Note: the PDK is modified. The flow below ran on ASAP7 with modified .lib files, in which the cells' delays, pin capacitances and power were randomly rescaled. The results are therefore not those of the original ASAP7. The other PDK files (.lef, .gds, wire RC) are unchanged.

`src/rtl/delay_pkg.sv`:
```
// Shared types and helpers for the run-time programmable sample delay line.
package delay_pkg;

  typedef enum logic [1:0] {
    IDLE  = 2'd0,
    FLUSH = 2'd1,
    FILL  = 2'd2,
    RUN   = 2'd3
  } state_e;

  typedef enum logic [1:0] {
    SEL_ZERO = 2'd0,
    SEL_PASS = 2'd1,
    SEL_RAM  = 2'd2
  } out_sel_e;

  localparam logic [63:0] ZERO_FILL = 64'd0;

  function automatic int delay_width(input int max_delay);
    return $clog2(max_delay + 1);
  endfunction

  function automatic int addr_width(input int depth);
    return (depth > 1) ? $clog2(depth) : 1;
  endfunction

endpackage

```
`src/rtl/delay_line_ctrl_chk.sv`:
```
// Protocol checker for delay_line_ctrl, present only with DELAY_LINE_CFG_CHECK_EN.
`ifdef DELAY_LINE_CFG_CHECK_EN
module delay_line_ctrl_chk (
  input logic clk,
  input logic rst,
  input logic in_valid,
  input logic in_ready
);

  a_no_valid_while_not_ready: assert property (
    @(posedge clk) disable iff (rst) !(in_valid && !in_ready)
  );

endmodule
`endif

```
`src/rtl/delay_ram.sv`:
```
// Simple dual-port sample buffer: registered, read-before-write read port.
module delay_ram #(
  parameter int WIDTH = 16,
  parameter int DEPTH = 64,
  parameter int AW    = 6
) (
  input  logic             clk,
  input  logic             we,
  input  logic [AW-1:0]    waddr,
  input  logic [WIDTH-1:0] wdata,
  input  logic             re,
  input  logic [AW-1:0]    raddr,
  output logic [WIDTH-1:0] rdata
);

  logic [WIDTH-1:0] mem_r [DEPTH];
  logic [WIDTH-1:0] rdata_r;

  // Read and write on the same edge; the read sees the entry before this write
  always_ff @(posedge clk) begin
    if (re) begin
      rdata_r <= mem_r[raddr];
    end
    if (we) begin
      mem_r[waddr] <= wdata;
    end
  end

  assign rdata = rdata_r;

endmodule

```
`src/rtl/delay_line_ctrl.sv`:
```
// Run-time programmable sample-counted delay line with fill/flush sequencing.
// Optional DELAY_LINE_CFG_CHECK_EN adds the sticky cfg_err port and a protocol checker.
module delay_line_ctrl
  import delay_pkg::*;
#(
  parameter  int WIDTH     = 16,
  parameter  int MAX_DELAY = 64,
  localparam int DW        = delay_width(MAX_DELAY)
) (
  input  logic                    clk,
  input  logic                    rst,
  input  logic [DW-1:0]           cfg_delay,
  input  logic                    cfg_load,
  output logic                    cfg_busy,
  input  logic                    in_valid,
  output logic                    in_ready,
  input  logic signed [WIDTH-1:0] in_data,
  output logic                    out_valid,
  output logic signed [WIDTH-1:0] out_data,
  output logic [DW-1:0]           fill_count
`ifdef DELAY_LINE_CFG_CHECK_EN
  ,
  output logic                    cfg_err
`endif
);

  localparam int AW = addr_width(MAX_DELAY);

  state_e                   state_r, state_n;
  out_sel_e                 out_sel_r;
  logic [DW-1:0]            d_r;
  logic [DW-1:0]            d_load_s;
  logic [DW-1:0]            fill_count_r;
  logic [DW-1:0]            fill_inc_s;
  logic [AW-1:0]            wr_ptr_r;
  logic [AW-1:0]            wr_next_s;
  logic [AW-1:0]            rd_ptr_s;
  logic [DW:0]              wr_ext_s;
  logic [DW:0]              d_ext_s;
  logic [DW:0]              rd_ext_s;
  logic                     accept_s;
  logic                     ram_we_s;
  logic                     ram_re_s;
  logic [WIDTH-1:0]         ram_rdata_s;
  logic signed [WIDTH-1:0]  pass_data_r;
  logic signed [WIDTH-1:0]  out_data_s;
  logic                     out_valid_r;
  logic                     cfg_busy_r;
  logic                     in_ready_r;

  assign accept_s   = in_valid && in_ready_r;
  assign fill_inc_s = fill_count_r + {{(DW-1){1'b0}}, 1'b1};
  assign ram_we_s   = accept_s && ((state_r == FILL) || (state_r == RUN));
  assign ram_re_s   = accept_s && (state_r == RUN);

  // Config clamp and pointer arithmetic; the read address never underflows
  always_comb begin
    d_load_s  = cfg_delay;
    wr_next_s = wr_ptr_r + {{(AW-1){1'b0}}, 1'b1};
    wr_ext_s  = (DW+1)'(wr_ptr_r);
    d_ext_s   = {1'b0, d_r};
    rd_ext_s  = '0;
    if (cfg_delay > DW'(MAX_DELAY)) begin
      d_load_s = DW'(MAX_DELAY);
    end else begin
      d_load_s = cfg_delay;
    end
    if (wr_ptr_r == AW'(MAX_DELAY - 1)) begin
      wr_next_s = '0;
    end else begin
      wr_next_s = wr_ptr_r + {{(AW-1){1'b0}}, 1'b1};
    end
    if (wr_ext_s >= d_ext_s) begin
      rd_ext_s = wr_ext_s - d_ext_s;
    end else begin
      rd_ext_s = wr_ext_s + (DW+1)'(MAX_DELAY) - d_ext_s;
    end
    rd_ptr_s = AW'(rd_ext_s);
  end

  // State register
  always_ff @(posedge clk or posedge rst) begin
    if (rst) begin
      state_r <= IDLE;
    end else begin
      state_r <= state_n;
    end
  end

  // Next-state logic; a load preempts every state, including FLUSH itself
  always_comb begin
    state_n = state_r;
    if (cfg_load) begin
      state_n = FLUSH;
    end else begin
      case (state_r)
        IDLE: state_n = IDLE;
        FLUSH: begin
          if (d_r != '0) begin
            state_n = FILL;
          end else begin
            state_n = IDLE;
          end
        end
        FILL: begin
          if (accept_s && (fill_inc_s == d_r)) begin
            state_n = RUN;
          end else begin
            state_n = FILL;
          end
        end
        RUN:     state_n = RUN;
        default: state_n = IDLE;
      endcase
    end
  end

  // Pointers, fill counter, active delay and output source registers
  always_ff @(posedge clk or posedge rst) begin
    if (rst) begin
      d_r          <= '0;
      wr_ptr_r     <= '0;
      fill_count_r <= '0;
      out_sel_r    <= SEL_ZERO;
      pass_data_r  <= '0;
      out_valid_r  <= 1'b0;
      cfg_busy_r   <= 1'b0;
      in_ready_r   <= 1'b1;
    end else begin
      out_valid_r <= accept_s;
      cfg_busy_r  <= (state_n == FLUSH) || (state_n == FILL);
      in_ready_r  <= (state_n != FLUSH);
      if (accept_s) begin
        case (state_r)
          IDLE: begin
            pass_data_r <= in_data;
            out_sel_r   <= SEL_PASS;
          end
          FILL: begin
            out_sel_r    <= SEL_ZERO;
            wr_ptr_r     <= wr_next_s;
            fill_count_r <= fill_inc_s;
          end
          RUN: begin
            out_sel_r <= SEL_RAM;
            wr_ptr_r  <= wr_next_s;
          end
          default: out_sel_r <= SEL_ZERO;
        endcase
      end
      if (state_r == FLUSH) begin
        wr_ptr_r     <= '0;
        fill_count_r <= '0;
      end
      if (cfg_load) begin
        d_r <= d_load_s;
      end
    end
  end

  delay_ram #(
    .WIDTH (WIDTH),
    .DEPTH (MAX_DELAY),
    .AW    (AW)
  ) u_ram (
    .clk   (clk),
    .we    (ram_we_s),
    .waddr (wr_ptr_r),
    .wdata (in_data),
    .re    (ram_re_s),
    .raddr (rd_ptr_s),
    .rdata (ram_rdata_s)
  );

  // Output mux over registered sources only; reset forces the zero source
  always_comb begin
    out_data_s = WIDTH'(ZERO_FILL);
    case (out_sel_r)
      SEL_PASS: out_data_s = pass_data_r;
      SEL_RAM:  out_data_s = ram_rdata_s;
      SEL_ZERO: out_data_s = WIDTH'(ZERO_FILL);
      default:  out_data_s = WIDTH'(ZERO_FILL);
    endcase
  end

  assign out_data   = out_data_s;
  assign out_valid  = out_valid_r;
  assign cfg_busy   = cfg_busy_r;
  assign in_ready   = in_ready_r;
  assign fill_count = fill_count_r;

`ifdef DELAY_LINE_CFG_CHECK_EN
  logic cfg_err_r;

  // Sticky out-of-range flag, cleared by the next legal load
  always_ff @(posedge clk or posedge rst) begin
    if (rst) begin
      cfg_err_r <= 1'b0;
    end else if (cfg_load) begin
      cfg_err_r <= (cfg_delay > DW'(MAX_DELAY));
    end else begin
      cfg_err_r <= cfg_err_r;
    end
  end

  assign cfg_err = cfg_err_r;

  delay_line_ctrl_chk u_chk (
    .clk      (clk),
    .rst      (rst),
    .in_valid (in_valid),
    .in_ready (in_ready_r)
  );
`endif

endmodule

```
`config.mk`:
```
export PLATFORM = asap7
export DESIGN_NAME = delay_line_ctrl
export DESIGN_NICKNAME = d
export VERILOG_FILES = /design/src/rtl/delay_pkg.sv /design/src/rtl/delay_line_ctrl_chk.sv /design/src/rtl/delay_ram.sv /design/src/rtl/delay_line_ctrl.sv
export SDC_FILE = /design/constraint.sdc
export NUM_CORES = 1
export LEC_CHECK = 0
export ABC_AREA = 1
export BC_NLDM_LIB_FILES = /design/modified/asap7sc7p5t_AO_RVT_FF_nldm_211120.lib /design/modified/asap7sc7p5t_INVBUF_RVT_FF_nldm_220122.lib /design/modified/asap7sc7p5t_OA_RVT_FF_nldm_211120.lib /design/modified/asap7sc7p5t_SIMPLE_RVT_FF_nldm_211120.lib /design/modified/asap7sc7p5t_SEQ_RVT_FF_nldm_220123.lib
export CAP_MARGIN = 20
export CORE_MARGIN = 2.5
export CORE_UTILIZATION = 60
export CORNER = BC
export DETAILED_ROUTE_END_ITERATION = 8
export DONT_BUFFER_PORTS = 1
export PLACE_DENSITY = 0.83
export RECOVER_POWER = 50
export SYNTH_ARGS = -nofsm -noshare
export SYNTH_HDL_FRONTEND = slang
export SYNTH_HIERARCHICAL = 1
export SYNTH_MINIMUM_KEEP_SIZE = 0
export SYNTH_SLANG_ARGS = --single-unit
```
`constraint.sdc`:
```
# times in ps, capacitances in fF
create_clock -name clk -period 620 [get_ports clk]
set_clock_uncertainty 5 [all_clocks]
set_input_delay 62 -clock clk [delete_from_list [all_inputs] [get_ports clk]]
set_output_delay 62 -clock clk [all_outputs]
set_load 5 [all_outputs]
```
`asap7_excerpts/config.mk`:
```
# Excerpt of asap7/config.mk
# A value set with ?= is a default, which the design's own settings replace.
export DONT_USE_CELLS          = *x1p*_ASAP7* *xp*_ASAP7*
export DONT_USE_CELLS          += SDF* ICG*
export PLACE_DENSITY ?= 0.60
export MIN_ROUTING_LAYER       ?= M2
export MIN_CLK_ROUTING_LAYER   ?= M4
export MAX_ROUTING_LAYER       ?= M7
```
`asap7_excerpts/tech.lef`:
```
# Excerpt of asap7/lef/asap7_tech_1x_201209.lef
LAYER M2
  TYPE ROUTING ;
  DIRECTION HORIZONTAL ;
  WIDTH 0.018 ;
  PITCH 0.045 0.036 ;
END M2
LAYER M3
  TYPE ROUTING ;
  DIRECTION VERTICAL ;
  PITCH 0.036 ;
  WIDTH 0.018 ;
END M3
LAYER M4
  TYPE ROUTING ;
  DIRECTION HORIZONTAL ;
  PITCH 0.048 ;
  WIDTH 0.024 ;
END M4
LAYER M5
  TYPE ROUTING ;
  DIRECTION VERTICAL ;
  PITCH 0.048 ;
  WIDTH 0.024 ;
END M5
LAYER M6
  TYPE ROUTING ;
  DIRECTION HORIZONTAL ;
  PITCH 0.064 ;
  WIDTH 0.032 ;
END M6
LAYER M7
  TYPE ROUTING ;
  DIRECTION VERTICAL ;
  PITCH 0.064 ;
  WIDTH 0.032 ;
  TYPE ROUTING ;
  DIRECTION VERTICAL ;
END M7
# Excerpt of asap7/lef/asap7sc7p5t_28_R_1x_220121a.lef
SITE asap7sc7p5t
  CLASS CORE ;
  SIZE 0.054 BY 0.270 ;
END asap7sc7p5t
```
`asap7_excerpts/setRC.tcl`:
```
# Excerpt of asap7/setRC.tcl
# Resistance in kohm and capacitance in fF, per um of wire. Final timing uses extracted values instead.
set_layer_rc -layer M2 -resistance 4.62311E-02 -capacitance 1.84542E-01
set_layer_rc -layer M3 -resistance 3.63251E-02 -capacitance 1.53955E-01
set_layer_rc -layer M4 -resistance 2.03083E-02 -capacitance 1.89434E-01
set_layer_rc -layer M5 -resistance 1.93005E-02 -capacitance 1.71593E-01
set_layer_rc -layer M6 -resistance 1.18619E-02 -capacitance 1.76146E-01
set_layer_rc -layer M7 -resistance 1.25311E-02 -capacitance 1.47030E-01
set_wire_rc -signal -resistance 3.23151E-02 -capacitance 1.73323E-01
set_wire_rc -clock -resistance 5.13971E-02 -capacitance 1.44549E-01
```
`asap7_excerpts/modified/cells.lib`:
```
/* modified .lib: these are not the original PDK's values */
/* An excerpt, not the whole library; the values are the modified ones that the flow read. Cells:
   for some kinds of gate, the type with the most instances after synthesis of the first run. It
   also covers part of the worst setup path after synthesis of the first run. Delay tables are given
   for some arcs of that path, cut to the rows and columns near its slews and loads. Where several
   tables fit an arc's edges, the slowest sets its delay; tables that set no delay on this path are
   left out. The other tables are samples, cut to their first index points. Units and nominal
   conditions, the same in each file, are given once. Other cells, attributes and tables are
   omitted. */
/* /design/modified/asap7sc7p5t_AO_RVT_FF_nldm_211120.lib (modified) */
library (asap7sc7p5t_AO_RVT_FF_nldm_211120) {
  delay_model : table_lookup;
  capacitive_load_unit (1,ff);
  leakage_power_unit : "1pW";
  time_unit : "1ps";
  voltage_unit : "1V";
  nom_voltage : 0.77;
  lu_table_template (delay_template_7x7_x1) {
    variable_1 : input_net_transition;
    variable_2 : total_output_net_capacitance;
  }
  power_lut_template (power_template_7x7_x1) {
    variable_1 : input_transition_time;
    variable_2 : total_output_net_capacitance;
  }
  cell (AO21x1_ASAP7_75t_R) {
    area : 0.08748;
    leakage_power () {
      value : 35.2665;
    }
    pin (Y) {
      direction : output;
      function : "(A1 * A2) + (B)";
      timing () {
        related_pin : "A1";
        timing_sense : positive_unate;
        timing_type : combinational;
        cell_rise (delay_template_7x7_x1) {
          index_1 ("20, 40, 80");
          index_2 ("0.72, 1.44");
          values ( \
            "24.2898, 28.1333", \
            "27.6254, 31.5173", \
            "32.2354, 36.2388" \
          );
        }
      }
      internal_power () {
        related_pin : "B";
        when : "(!A1 * !A2)";
        rise_power (power_template_7x7_x1) {
          index_1 ("5, 10, 20");
          index_2 ("0.72, 1.44");
          values ( \
            "0.209266, 0.219111", \
            "0.199218, 0.207319", \
            "0.193334, 0.200678" \
          );
        }
      }
    }
    pin (A1) {
      direction : input;
      capacitance : 0.626208;
    }
    pin (A2) {
      direction : input;
      capacitance : 0.640515;
    }
    pin (B) {
      direction : input;
      capacitance : 0.640808;
    }
  }
}
/* /design/modified/asap7sc7p5t_INVBUF_RVT_FF_nldm_220122.lib (modified) */
library (asap7sc7p5t_INVBUF_RVT_FF_nldm_211120) {
  lu_table_template (delay_template_7x7_x1) {
    variable_1 : input_net_transition;
    variable_2 : total_output_net_capacitance;
  }
  cell (BUFx2_ASAP7_75t_R) {
    area : 0.0729;
    leakage_power () {
      value : 38.2706;
    }
    pin (Y) {
      direction : output;
      function : "A";
      timing () {
        related_pin : "A";
        timing_sense : positive_unate;
        timing_type : combinational;
        cell_rise (delay_template_7x7_x1) {
          index_1 ("5, 10");
          index_2 ("2.88, 5.76, 11.52");
          values ( \
            "25.8993, 32.9122, 46.1818", \
            "28.526, 35.5432, 48.8104" \
          );
        }
      }
    }
    pin (A) {
      direction : input;
      capacitance : 0.559731;
    }
  }
  cell (INVx1_ASAP7_75t_R) {
    area : 0.04374;
    leakage_power () {
      value : 13.3726;
    }
    pin (Y) {
      direction : output;
      function : "!A";
      timing () {
        related_pin : "A";
        timing_sense : negative_unate;
        timing_type : combinational;
        cell_rise (delay_template_7x7_x1) {
          index_1 ("40, 80, 160");
          index_2 ("2.88, 5.76, 11.52");
          values ( \
            "33.0187, 47.1372, 70.6563", \
            "44.4459, 63.4531, 91.928", \
            "60.1504, 86.0854, 124.119" \
          );
        }
      }
    }
    pin (A) {
      direction : input;
      capacitance : 0.629019;
    }
  }
}
/* /design/modified/asap7sc7p5t_OA_RVT_FF_nldm_211120.lib (modified) */
library (asap7sc7p5t_OA_RVT_FF_nldm_211120) {
  lu_table_template (delay_template_7x7_x1) {
    variable_1 : input_net_transition;
    variable_2 : total_output_net_capacitance;
  }
  cell (OA21x2_ASAP7_75t_R) {
    area : 0.10206;
    leakage_power () {
      value : 49.7251;
    }
    pin (Y) {
      direction : output;
      function : "(A1 * B) + (A2 * B)";
      timing () {
        related_pin : "B";
        timing_sense : positive_unate;
        timing_type : combinational;
        when : "(A1 * !A2)";
        cell_rise (delay_template_7x7_x1) {
          index_1 ("10, 20");
          index_2 ("1.44, 2.88, 5.76");
          values ( \
            "27.5933, 31.6977, 38.7479", \
            "30.4799, 34.5785, 41.6343" \
          );
        }
      }
    }
    pin (A1) {
      direction : input;
      capacitance : 0.698743;
    }
    pin (A2) {
      direction : input;
      capacitance : 0.732794;
    }
    pin (B) {
      direction : input;
      capacitance : 0.719043;
    }
  }
}
/* /design/modified/asap7sc7p5t_SIMPLE_RVT_FF_nldm_211120.lib (modified) */
library (asap7sc7p5t_SIMPLE_RVT_FF_nldm_250407) {
  lu_table_template (delay_template_7x7) {
    variable_1 : input_net_transition;
    variable_2 : total_output_net_capacitance;
  }
  power_lut_template (power_template_7x7) {
    variable_1 : input_transition_time;
    variable_2 : total_output_net_capacitance;
  }
  cell (AND2x2_ASAP7_75t_R) {
    area : 0.08748;
    cell_leakage_power : 68.5421;
    leakage_power () {
      value : 68.5421;
    }
    pin (Y) {
      direction : output;
      function : "(A * B)";
      timing () {
        related_pin : "A";
        timing_sense : positive_unate;
        timing_type : combinational;
        cell_rise (delay_template_7x7) {
          index_1 ("5, 10, 20");
          index_2 ("1.44, 2.88, 5.76");
          values ( \
            "14.22, 16.6549, 20.8551", \
            "15.1692, 17.6017, 21.7964", \
            "16.8631, 19.3085, 23.5156" \
          );
        }
      }
    }
    pin (A) {
      direction : input;
      capacitance : 0.667322;
    }
    pin (B) {
      direction : input;
      capacitance : 0.680873;
    }
  }
  cell (FAx1_ASAP7_75t_R) {
    area : 0.20412;
    cell_leakage_power : 71.2607;
    leakage_power () {
      value : 71.2607;
    }
    pin (CON) {
      direction : output;
      function : "(!A * !B) + (!A * !CI) + (!B * !CI)";
      timing () {
        related_pin : "CI";
        timing_sense : negative_unate;
        timing_type : combinational;
        when : "(!A * B)";
        cell_rise (delay_template_7x7) {
          index_1 ("10, 20, 40");
          index_2 ("0.72, 1.44, 2.88");
          values ( \
            "17.7312, 22.3809, 31.4554", \
            "21.3985, 26.0273, 35.1112", \
            "27.4147, 33.0434, 42.6676" \
          );
        }
      }
    }
    pin (SN) {
      direction : output;
      function : "(A * B * !CI) + (A * !B * CI) + (!A * B * CI) + (!A * !B * !CI)";
    }
    pin (A) {
      direction : input;
      capacitance : 1.98198;
    }
    pin (B) {
      direction : input;
      capacitance : 2.17472;
    }
    pin (CI) {
      direction : input;
      capacitance : 1.60175;
    }
  }
  cell (NAND2x1_ASAP7_75t_R) {
    area : 0.08748;
    cell_leakage_power : 34.3207;
    leakage_power () {
      value : 34.3207;
    }
    pin (Y) {
      direction : output;
      function : "(!A) + (!B)";
      timing () {
        related_pin : "A";
        timing_sense : negative_unate;
        timing_type : combinational;
        cell_rise (delay_template_7x7) {
          index_1 ("5, 10, 20");
          index_2 ("0.72, 1.44");
          values ( \
            "12.6406, 15.9042", \
            "15.3122, 18.5954", \
            "20.0397, 23.9462" \
          );
        }
      }
    }
    pin (A) {
      direction : input;
      capacitance : 1.08977;
    }
    pin (B) {
      direction : input;
      capacitance : 1.09136;
    }
  }
  cell (NOR2x1_ASAP7_75t_R) {
    area : 0.08748;
    cell_leakage_power : 27.9825;
    leakage_power () {
      value : 27.9825;
    }
    pin (Y) {
      direction : output;
      function : "(!A * !B)";
      timing () {
        related_pin : "B";
        timing_sense : negative_unate;
        timing_type : combinational;
        cell_fall (delay_template_7x7) {
          index_1 ("40, 80");
          index_2 ("1.44, 2.88");
          values ( \
            "16.4041, 22.6084", \
            "21.0642, 29.2202" \
          );
        }
      }
      internal_power () {
        related_pin : "B";
        rise_power (power_template_7x7) {
          index_1 ("5, 10");
          index_2 ("0.72, 1.44, 2.88");
          values ( \
            "0.617744, 0.63202, 0.643502", \
            "0.601871, 0.61371, 0.629312" \
          );
        }
      }
    }
    pin (A) {
      direction : input;
      capacitance : 1.03497;
    }
    pin (B) {
      direction : input;
      capacitance : 1.04898;
    }
  }
  cell (OR3x1_ASAP7_75t_R) {
    area : 0.08748;
    cell_leakage_power : 57.5173;
    leakage_power () {
      value : 57.5173;
    }
    pin (Y) {
      direction : output;
      function : "(A) + (B) + (C)";
      timing () {
        related_pin : "A";
        timing_sense : positive_unate;
        timing_type : combinational;
        cell_rise (delay_template_7x7) {
          index_1 ("5, 10");
          index_2 ("0.72, 1.44, 2.88");
          values ( \
            "10.1852, 12.3074, 16.2851", \
            "11.62, 13.7449, 17.7303" \
          );
        }
      }
    }
    pin (A) {
      direction : input;
      capacitance : 0.83673;
    }
    pin (B) {
      direction : input;
      capacitance : 0.784879;
    }
    pin (C) {
      direction : input;
      capacitance : 0.827223;
    }
  }
  cell (TIEHIx1_ASAP7_75t_R) {
    area : 0.04374;
    cell_leakage_power : 0.510259;
    leakage_power () {
      value : 0.510259;
    }
    pin (H) {
      direction : output;
      function : "1";
    }
  }
  cell (XOR2x2_ASAP7_75t_R) {
    area : 0.16038;
    cell_leakage_power : 85.1688;
    leakage_power () {
      value : 85.1688;
    }
    pin (Y) {
      direction : output;
      function : "(A * !B) + (!A * B)";
      timing () {
        related_pin : "A";
        timing_sense : non_unate;
        timing_type : combinational;
        cell_rise (delay_template_7x7) {
          index_1 ("10, 20");
          index_2 ("1.44, 2.88");
          values ( \
            "38.1916, 42.217", \
            "42.1587, 46.1875" \
          );
        }
      }
    }
    pin (A) {
      direction : input;
      capacitance : 1.05558;
    }
    pin (B) {
      direction : input;
      capacitance : 1.14664;
    }
  }
}
/* /design/modified/asap7sc7p5t_SEQ_RVT_FF_nldm_220123.lib (modified) */
library (asap7sc7p5t_SEQ_RVT_FF_nldm_220123) {
  lu_table_template (delay_template_7x7) {
    variable_1 : input_net_transition;
    variable_2 : total_output_net_capacitance;
  }
  power_lut_template (passive_power_template_7x1) {
    variable_1 : input_transition_time;
  }
  cell (DFFASRHQNx1_ASAP7_75t_R) {
    area : 0.37908;
    pin (QN) {
      direction : output;
      function : "IQN";
      timing () {
        related_pin : "CLK";
        timing_sense : non_unate;
        timing_type : rising_edge;
        cell_fall (delay_template_7x7) {
          index_1 ("5, 10");
          index_2 ("1.44, 2.88, 5.76, 11.52");
          values ( \
            "55.4038, 64.0565, 77.2542, 98.5382", \
            "57.5097, 66.1635, 79.3571, 100.64" \
          );
        }
      }
    }
    pin (CLK) {
      direction : input;
      capacitance : 0.447805;
    }
    pin (D) {
      direction : input;
      capacitance : 0.554852;
    }
    pin (RESETN) {
      direction : input;
      capacitance : 0.714589;
    }
    pin (SETN) {
      direction : input;
      capacitance : 1.03637;
    }
    ff (IQN,IQNN) {
      clear : "!SETN";
      clocked_on : "CLK";
      next_state : "!D";
      preset : "!RESETN";
    }
  }
  cell (DFFHQNx1_ASAP7_75t_R) {
    area : 0.2916;
    leakage_power () {
      value : 63.2932;
    }
    pin (QN) {
      direction : output;
      function : "IQN";
    }
    pin (CLK) {
      direction : input;
      capacitance : 0.464589;
      internal_power () {
        when : "(!D * !QN)";
        fall_power (passive_power_template_7x1) {
          index_1 ("5, 10");
          values ( \
            "0.751836, 0.745767" \
          );
        }
      }
    }
    pin (D) {
      direction : input;
      capacitance : 0.553001;
    }
    ff (IQN,IQNN) {
      clocked_on : "CLK";
      next_state : "!D";
    }
  }
}
```
The following results are with the modified .lib, not the original.
# Yosys cells after proc, flatten, opt, wreduce, memory -nomap -nowiden
# Memory sizes are Yosys's and may differ from the RTL's. A register that Yosys moved wholly into a read port is not among the register bits.
# Cells that the tools add are included.
dict set report word_totals {
  regBits 43
  ramBits 1024
  output_inout_bits 26
  word_cells 59
  n_memories 1
}
dict set report op_classes {
  add_sub_neg 5
  magnitude_cmp 2
  n_eq_ne 10
  n_mux 17
  n_reduce_logical 15
}
# memory depth word_bits rd rd_clocked_by_memory_dff wr line
set memory_table {}
lappend memory_table {u_ram.mem_r 64 16 1 1 1 delay_ram.sv:16} ;# logic [WIDTH-1:0] mem_r [DEPTH];
# op count
set op_table {}
lappend op_table {{$pmux W16 S2} 1}
lappend op_table {{$mux W6} 5}
lappend op_table {{$mux W7} 4}
lappend op_table {{$add A6 B1 Y6 const B} 2}
lappend op_table {{$sub A6 B6 Y6} 2}
lappend op_table {{$eq A2 B2 Y1 const B} 4}
lappend op_table {{$pmux W2 S4} 1}
lappend op_table {{$add A7 B1 Y7 const B} 1}
lappend op_table {{$eq A7 B7 Y1} 1}
lappend op_table {{$ge A6 B7 Y1} 1}
lappend op_table {{$gt A7 B7 Y1 const B} 1}
lappend op_table {{$reduce_bool A7 Y1} 1}
lappend op_table {{$eq A2 B1 Y1 const B} 3}
lappend op_table {{$eq A6 B6 Y1 const B} 1}
lappend op_table {{$reduce_and A2 Y1} 3}
lappend op_table {{$reduce_bool A2 Y1} 3}
lappend op_table {{$logic_and A1 B1 Y1} 4}
lappend op_table {{$mux W2} 2}
lappend op_table {{$pmux W2 S2} 1}
lappend op_table {{$mux W1} 3}
lappend op_table {{$logic_not A2 Y1} 1}
lappend op_table {{$logic_or A1 B1 Y1} 2}
lappend op_table {{$ne A2 B1 Y1 const B} 1}
lappend op_table {{$reduce_or A2 Y1} 1}

# Depth between registers and ports, before layout
# Gate-level depths: netlist of the first run.
dict set report depth {
  ltp_word 8
  ltp_mapped 15
  mapped_depth_nobuf 13
}

# Modules after synthesis
# Netlist of the first run, hierarchy kept.
# mod instances cells_per_inst area_each_um2 seq_area_each_um2
set by_module_without_submodules {}
lappend by_module_without_submodules {delay_ram 1 6073 786.533 303.264}
lappend by_module_without_submodules {delay_line_ctrl 1 267 36.508 16.300}

# Least setup slack after synthesis of the first run
# Ideal clock, no wire load.
dict set report synth_timing {
  kind {flip-flop to flip-flop}
  startpoint {register wr_ptr_r[0]}
  endpoint {register u_ram.rdata_r[10] (netlist: u_ram/rdata[10]), read port of u_ram.mem_r}
  setup_ps 20.0
  t_arrival_ps 523.2
  setup_slack_ps 71.8
  stages_incl_launch_ff 15
  path_buffers 2
  synth_period_minus_slack_ps 548.2
  path_cell_list {DFFASRHQNx1 > INVx1 > NOR2x1 > FAx1 > INVx1 > FAx1 > AO21x1 > OA21x2 > XOR2x2 > BUFx2 > INVx1 > BUFx2 > NOR3x1 > NOR3x1 > NOR2x1}
}
dict set report synth_via {
  elab_chain_len 3
}
# item line
set synth_lines {}
lappend synth_lines {{from (decl)} delay_line_ctrl.sv:35} ;# logic [AW-1:0] wr_ptr_r;
lappend synth_lines {{from (signal assigned)} delay_line_ctrl.sv:141} ;# wr_ptr_r <= wr_next_s;
lappend synth_lines {{from (signal assigned)} delay_line_ctrl.sv:146} ;# wr_ptr_r <= wr_next_s;
lappend synth_lines {{$add A6 B1 Y6} delay_line_ctrl.sv:76} ;# rd_ext_s = wr_ext_s + (DW+1)'(MAX_DELAY) - d_ext_s;
lappend synth_lines {{$sub A6 B6 Y6} delay_line_ctrl.sv:76}
lappend synth_lines {{$mux W6 *} delay_line_ctrl.sv:73} ;# if (wr_ext_s >= d_ext_s) begin
lappend synth_lines {{named net rd_ext_s[5]} delay_line_ctrl.sv:40} ;# logic [DW:0] rd_ext_s;
lappend synth_lines {{to (decl)} delay_ram.sv:17} ;# logic [WIDTH-1:0] rdata_r;
# Mark *: on every way through the listed nets, which the timed path passes. The rest lies on a longest branch.
# A chain may end at the register's enable or synchronous reset.

# Worst setup path in the final report of the first run
dict set report layout_timing {
  startpoint {register wr_ptr_r[0]}
  endpoint {register u_ram.rdata_r[0] (netlist: u_ram/rdata[0]), read port of u_ram.mem_r}
}
# The elaborated chain is that of the path after synthesis.

# Cells and area after synthesis of the first run, for the excerpt's cell types
# cell_type count area_um2
set synth_cell_usage {}
lappend synth_cell_usage {NOR2x1 1164 101.827}
lappend synth_cell_usage {AO21x1 1050 91.854}
lappend synth_cell_usage {DFFHQNx1 1040 303.264}
lappend synth_cell_usage {AND2x2 695 60.799}
lappend synth_cell_usage {BUFx2 460 33.534}
lappend synth_cell_usage {NAND2x1 294 25.719}
lappend synth_cell_usage {INVx1 273 11.941}
lappend synth_cell_usage {DFFASRHQNx1 43 16.300}
lappend synth_cell_usage {OR3x1 36 3.149}
lappend synth_cell_usage {XOR2x2 5 0.802}
lappend synth_cell_usage {OA21x2 3 0.306}
lappend synth_cell_usage {FAx1 2 0.408}
lappend synth_cell_usage {TIEHIx1 1 0.044}
lappend synth_cell_usage {{other types (24)} 1274 173.094}
lappend synth_cell_usage {{all cells} 6340 823.041}

# Cell delays on the worst setup path before layout of the first run
# Ideal clock, no wire load.
dict set report synth_launch {
  kind {flip-flop to flip-flop}
  launch_clock_arrival_ps 0.0
}
# cell_type pins edge_in_out in_slew_ps output_load_fF cell_delay_ps t_out_ps
set synth_arcs {}
lappend synth_arcs {DFFASRHQNx1 {CLK to QN} {rise to fall} 0.0 4.48 69.3 69.3}
lappend synth_arcs {INVx1 {A to Y} {fall to rise} 47.2 3.36 37.5 106.8}
lappend synth_arcs {NOR2x1 {B to Y} {rise to fall} 47.2 1.60 18.0 124.8}
lappend synth_arcs {FAx1 {CI to CON} {fall to rise} 24.0 1.27 26.3 151.1}
lappend synth_arcs {INVx1 {A to Y} {rise to fall} 45.6 2.70 28.8 179.9}
lappend synth_arcs {FAx1 {CI to CON} {fall to rise} 35.8 1.77 33.8 213.7}
lappend synth_arcs {AO21x1 {A1 to Y} {rise to rise} 49.2 0.72 28.7 242.4}
lappend synth_arcs {OA21x2 {B to Y} {rise to rise} 14.2 0.97 27.5 269.9}
lappend synth_arcs {XOR2x2 {A to Y} {rise to rise} 13.3 0.56 37.1 306.9}
lappend synth_arcs {BUFx2 {A to Y} {rise to rise} 9.9 8.73 42.3 349.3}
lappend synth_arcs {INVx1 {A to Y} {rise to fall} 49.0 8.30 54.7 404.0}
lappend synth_arcs {BUFx2 {A to Y} {fall to fall} 75.0 12.89 75.2 479.2}
lappend synth_arcs {NOR3x1 {C to Y} {fall to rise} 61.2 1.28 18.7 497.9}
lappend synth_arcs {NOR3x1 {B to Y} {rise to fall} 21.5 1.05 15.4 513.3}
lappend synth_arcs {NOR2x1 {B to Y} {fall to rise} 22.3 0.55 9.9 523.2}
dict set report synth_capture {
  t_arrival_ps 523.2
  t_required_ps 595.0
  setup_slack_ps 71.8
}

The following results are with the modified .lib, not the original.
==> results of run 1 <==
## state kept, by name, indices dropped and copies added, names as in the netlist
register	flops
cfg_busy	1
d_r	7
fill_count	7
in_ready	1
out_sel_r	2
out_valid	1
pass_data_r	16
state_r	2
u_ram/mem_r	1024
u_ram/rdata	16
wr_ptr_r	6
## critical path, cell delays in order (launching register included)
cell and delay, ps:
DFFASRHQNx1 63, INVx1 32, NOR2x1 18, FAx1 30, INVx1 33, FAx1 83, INVx3 64, BUFx3 83
NOR3x1 39, NOR2x1 13, AND2x2 17, NOR3x1 11, NOR3x1 23, NOR3x1 21, NOR2x1 14
## final cells by class
class | count | area (sq um) | area share
clock buffer | 74 | 20.0 | 0.0240
tap | 341 | 9.94 | 0.0119
clock inverter | 24 | 2.65 | 0.00318
timing repair buffer | 208 | 20.5 | 0.0246
inverter | 286 | 12.8 | 0.0154
sequential | 1083 | 320 | 0.383
multi-input combinational | 4417 | 446 | 0.535
tie | 43 | 1.88 | 0.00226
## cells in the mapped netlist, types with 9 or more instances
cell,n,area (sq um)
BUFx12f,9,2.36
INVx1,273,11.9
NOR2x1,1164,102
BUFx4,12,1.22
INVx2,12,0.700
BUFx5,11,1.28
AND3x1,333,29.1
NOR3x1,783,126
AO22x1,22,2.89
AND2x2,695,60.8
AO21x1,1050,91.9
BUFx2,460,33.5
OR3x1,36,3.15
NAND2x1,294,25.7
DFFASRHQNx1,43,16.3
BUFx3,36,3.15
DFFHQNx1,1040,303
BUFx4f,17,1.98
## per-layer routing
metal	part of all wire	global-route usage
M4	0.14	0.0400
M5	0.015	0.0126
M2	0.38	0.296
M3	0.47	0.234
M6	0.00071	0.000721
M7	0	0
## cell usage in the layout, fill, tap and decap left out, types with 2 or more instances in the layout
cell,netlist,layout
BUFx12,0,6
NAND2x1,294,294
BUFx16f,0,50
OR3x1,36,36
OR2x4,2,2
NOR3x1,783,783
INVx11,0,2
OA21x2,3,3
BUFx2,460,105
BUFx6f,8,40
NOR2x2,2,2
NOR2x1,1164,1164
INVx2,12,2
INVx1,273,280
BUFx8,0,28
AOI21x1,5,5
XNOR2x2,2,2
AO21x1,1050,1050
INVx5,0,3
AO32x1,8,8
TIEHIx1,1,43
INVx6,0,2
DFFHQNx1,1040,1040
AO22x1,22,22
FAx1,2,2
OR2x2,2,2
AND3x1,333,334
INVx8,0,2
XOR2x2,5,5
INVx3,1,9
DFFASRHQNx1,43,43
INVx4,0,8
AND2x2,695,695
BUFx3,36,53
AND3x2,3,2
## worst max-delay path by stage
stage                 from         endpoint  slack [ps]  cells past startpoint
2_1_floorplan  wr_ptr_r[0]  u_ram/rdata[10]          72                     14
3_3_place_gp   wr_ptr_r[0]   u_ram/rdata[0]          53                     14
3_5_place_dp   wr_ptr_r[0]   u_ram/rdata[0]          51                     14
4_1_cts        wr_ptr_r[0]   u_ram/rdata[0]          30                     14
5_1_grt        wr_ptr_r[0]   u_ram/rdata[0]         0.9                     14
6_report       wr_ptr_r[0]   u_ram/rdata[0]          13                     14
## cells by family after synthesis
logic type / count (synthesis)
and+or+nand+nor: 3318
xor gates and xnor gates: 7
AOI/OAI and AO/OA: 1090
other: 1
buffers and inverters: 839
adders and majority gates: 2
DFF: 1083
## what timing repair did
| action | 4_1_cts | 5_1_grt |
|---|---|---|
| hold buffers | 114 | 0 |
| endpoints found under the hold margin | 1104 | 0 |
| setup endpoints to repair | 0 | 0 |
## power breakdown
| part | total [mW] | switching [mW] | internal (mW) |
|---|---|---|---|
| Sequential | 2.86 | 0.0517 | 2.81 |
| Combinational | 2.23 | 1.26 | 0.969 |
| Clock | 2.49 | 0.895 | 1.60 |
## stage by stage
stage | hold WS (ps) | area (sq um) | total power, mW
2_1_floorplan | 55.5 | 825 | 4.90
3_3_place_gp | 58.9 | 801 | 5.06
3_5_place_dp | 59.3 | 801 | 5.06
4_1_cts | 0.443 | 834 | 7.53
5_1_grt | 2.73 | 833 | 7.71
6_report | 13.5 | 833 | 7.58
==> impl_metrics.env, run 1 <==
export IMPL_status="finished with violations"
export IMPL_drive_above_1_share=0.168
export IMPL_coreArea_sq_mm=0.00136
export IMPL_fillCellCount=6270
export IMPL_grt_max_degree=67
export IMPL_synth_simple_gate_area_share=0.422
export IMPL_grt_pass1_vias=45300
export IMPL_ff2ff_path_depth=14
export IMPL_cts_htree_levels=2
export IMPL_rsz0062_at_grt="no"
export IMPL_dieArea_sq_mm=0.00177
export IMPL_slew_violations=0
export IMPL_worstHoldStart="in_data[8]"
export IMPL_period_share=0.979
export IMPL_max_cap_violations=1
export IMPL_hold_end="u_ram/mem_r[36][8]"
export IMPL_drt_iter0_drc=1197
export IMPL_dr_wl_m3_mm=8.59
export IMPL_hold_depth=4
export IMPL_synth_seq_cells=1083
export IMPL_port_buffers=0
export IMPL_peakVddDrop_mv=5.42
export IMPL_synth_comb_area_leader="simple AND/OR/NAND/NOR gates"
export IMPL_grt_total_usage=0.120
export IMPL_ant_nets=0
export IMPL_r2r_start="wr_ptr_r[0]"
export IMPL_synth_fa_ha_area_frac=0.000496
export IMPL_cts_root_buf="BUFx8"
export IMPL_cts_setup_buffers=0
export IMPL_io_pins=53
export IMPL_critical_path_arrival_ps=729
export IMPL_drt_first_pass_iters=6
export IMPL_cts_tree="done"
export IMPL_start_util=0.606
export IMPL_synth_async_reset_ratio=0.0397
export IMPL_m4_length_mm=2.54
export IMPL_numCtsBuffers=53
export IMPL_cts_sinks=1083
export IMPL_syn_cell_area_sq_um=823
export IMPL_ys_flop_type="DFFHQNx1"
export IMPL_synth_compound_area_frac=0.118
export IMPL_r2r_slack_ps=13
export IMPL_leakagePower_nw=279
export IMPL_synth_xor_area_frac=0.00136
export IMPL_m2Wirelength_mm=6.88
export IMPL_syn_to_final_growth_pct=1.25
export IMPL_criticalPathCategory="flop to flop"
export IMPL_ys_warn_count=33
export IMPL_globalRouteOverflowTotal=0
export IMPL_crit_required_ps=742
export IMPL_slew_headroom=0.0379
export IMPL_p_per_area_mw_per_mm2=9090
export IMPL_drc_errors=0
export IMPL_synth_cell_type_count=37
export IMPL_die_height_um=42.0
export IMPL_clock_latency_ps=150
export IMPL_seq_area_frac_synth=0.388
export IMPL_place_congestion=0.595
export IMPL_setup_viol=0
export IMPL_syn_inst=6340
export IMPL_die_w_um=42.0
export IMPL_critPathCaptureType="flop"
export IMPL_grt_pass1_wl_mm=27.0
export IMPL_worstMarginPinSlew_ps=308
export IMPL_std_cell_rows=136
export IMPL_critPathMaxFanout=22
export IMPL_clkSlewWorstSetupHoldPaths_ps=25
export IMPL_finalNetCount=6121
export IMPL_finish_utilization=0.614
export IMPL_worstHoldPathType="input port to flop"
export IMPL_setup_ws_ps=12.9
export IMPL_preCtsSetupSlack_ps=50.8
export IMPL_stdcell_count=6476
export IMPL_critPathLaunchType="flop"
export IMPL_clock_path_buffers=3
export IMPL_reg2reg_to="u_ram/rdata[0]"
export IMPL_hpwl_mm=11.3
export IMPL_place_inst=6264
export IMPL_fmax_mhz=1650
export IMPL_violations="max-capacitance violations"
export IMPL_avgSynthCellArea_sq_um=0.130
export IMPL_vias=52800
export IMPL_n_antenna_cell=0
export IMPL_drt_total_wl_mm=18.3
export IMPL_post_drt_via_cell_ratio=8.15
export IMPL_finalHoldViolCount=0
export IMPL_period_needed_ps=607
export IMPL_tns_ps=0
export IMPL_wl_per_cell_um=2.82
Note: power is estimated with default switching activity, not from simulation.
==> run 2, diff against run 1 <==
SETUP_SLACK_MARGIN = 20.0   (was default)
The following results are with the modified .lib, not the original.
==> impl_metrics.env, run 2 (same netlist as run 1, synthesis figures left out) <==
export IMPL_drt_first_pass_iters=4
export IMPL_grt_pass1_wl_mm=27.0
export IMPL_syn_to_final_growth_pct=1.27
export IMPL_crit_required_ps=741
export IMPL_top_register="u_ram/mem_r"
export IMPL_leakagePower_nw=279
export IMPL_period_needed_ps=568
export IMPL_peakVddDrop_mv=5.43
export IMPL_place_congestion=0.595
export IMPL_grt_total_usage=0.120
export IMPL_tns_ps=0
export IMPL_globalRouteOverflowTotal=0
export IMPL_period_share=0.916
export IMPL_max_cap_violations=1
export IMPL_worstMarginPinSlew_ps=315
export IMPL_hpwl_mm=11.3
export IMPL_post_drt_via_cell_ratio=8.15
export IMPL_largest_reg_flops=1024
export IMPL_violations="max-capacitance violations"
export IMPL_slew_violations=0
export IMPL_critical_path_arrival_ps=689
export IMPL_cts_root_buf="BUFx8"
export IMPL_rsz0062_at_grt="no"
export IMPL_ant_nets=0
export IMPL_critPathLaunchType="flop"
export IMPL_drt_total_wl_mm=18.3
export IMPL_final_common_cell="NOR2x1"
export IMPL_critPathCaptureType="flop"
export IMPL_cts_htree_levels=2
export IMPL_n_antenna_cell=0
export IMPL_numCtsBuffers=53
export IMPL_whs_ps=11.0
export IMPL_fmax_mhz=1760
export IMPL_std_cell_rows=136
export IMPL_drive_above_1_share=0.168
export IMPL_grt_max_degree=67
export IMPL_criticalPathCategory="flop to flop"
export IMPL_multiInputGateArea_sq_um=446
export IMPL_clkSlewWorstSetupHoldPaths_ps=25
export IMPL_coreArea_sq_mm=0.00136
export IMPL_grt_pass1_vias=45300
export IMPL_regArea_sq_um=320
export IMPL_wl_per_cell_um=2.82
export IMPL_finalHoldViolCount=0
export IMPL_cts_sinks=1083
export IMPL_drt_iter0_drc=1165
export IMPL_placed_cell_area_sq_um=801
export IMPL_m4_length_mm=2.55
export IMPL_dr_wl_m3_mm=8.60
export IMPL_vias=52800
export IMPL_clock_latency_ps=150
export IMPL_finish_utilization=0.614
export IMPL_die_w_um=42.0
export IMPL_cts_tree="done"
export IMPL_fillCellCount=6272
export IMPL_mostFrequentLayoutCells="NOR2x1 (1164), AO21x1 (1050), DFFHQNx1 (1040)"
export IMPL_start_util=0.606
export IMPL_m2Wirelength_mm=6.87
export IMPL_worstHoldPathType="input port to flop"
export IMPL_finalNetCount=6122
export IMPL_die_height_um=42.0
export IMPL_setup_viol=0
export IMPL_clock_path_buffers=3
export IMPL_drc_errors=0
export IMPL_status="finished with violations"
export IMPL_critPathMaxFanout=22
export IMPL_port_buffers=0
export IMPL_io_pins=53
export IMPL_dieArea_sq_mm=0.00177
export IMPL_p_per_area_mw_per_mm2=9090
export IMPL_fin_area_sq_um=833
export IMPL_slew_headroom=0.0160
[run 2: cell types whose count changed in the layout (fill, tap and decap cells not counted), sizes merged]
| cell | previous run | this run |
|---|---|---|
| BUF | 282 | 283 |
[run 2: routing by layer]
metal	GRT usage	up-vias	part of all wire
M1	-	20000	-
M2	0.296	28800	0.38
M3	0.234	3777	0.47
M4	0.0400	204	0.14
M5	0.0126	8	0.013
M6	0.000721	0	0.00088
M7	0	-	0
[run 2: worst paths after layout]
kind                               startpoint                 end  slack [ps]  depth (start not counted)
hold / removal                     in_data[8]  u_ram/mem_r[36][8]          11                          4
hold reg to reg            u_ram/mem_r[30][5]  u_ram/mem_r[30][5]          67                          2
setup / recovery                  wr_ptr_r[0]      u_ram/rdata[0]          52                         15
max in group asynchronous                 rst            in_ready         509                          6
min in group asynchronous                 rst       fill_count[4]          28                          6
setup reg to reg                  wr_ptr_r[0]      u_ram/rdata[0]          52                         15
[run 2: repair_timing]
item	4_1_cts	5_1_grt
hold buffers	114	0
endpoints found under the setup margin	0	16
hold endpoints to repair	1104	0
setup buffers	0	1
[run 2: through the flow]
step                cells  setup slack (ps)  total power, mW
floorplan            6382              71.8             4.90
detailed placement   6264              50.8             5.06
CTS                  6476              30.5             7.53
global route         6477              41.6             7.71
finish               6477              51.9             7.58
global placement     6264              52.5             5.06
[run 2: worst max-delay path, cell delays in order (launching register included)]
cell and delay [ps]:
DFFASRHQNx1 63, INVx1 32, NOR2x1 18, FAx1 31
INVx1 35, FAx1 54, BUFx3 38, INVx3 34
BUFx4f 68, NOR3x1 35, NOR2x1 13, AND2x2 17
NOR3x1 11, NOR3x1 23, NOR3x1 21, NOR2x1 14
[run 2: area by class of cell]
class | instances | area share
Tap cell | 341 | 0.0119
Sequential cell | 1083 | 0.383
Inverter | 286 | 0.0154
Clock buffer | 74 | 0.0240
Tie cell | 43 | 0.00226
Timing Repair Buffer | 209 | 0.0247
Clock inverter | 24 | 0.00318
Multi-Input combinational cell | 4417 | 0.535
[run 2: where the power goes]
part | total [mW] | internal, mW | switching, mW | leakage (nW)
Clock | 2.49 | 1.60 | 0.894 | 9.49
Combinational | 2.23 | 0.969 | 1.26 | 210
Sequential | 2.86 | 2.81 | 0.0517 | 59.4
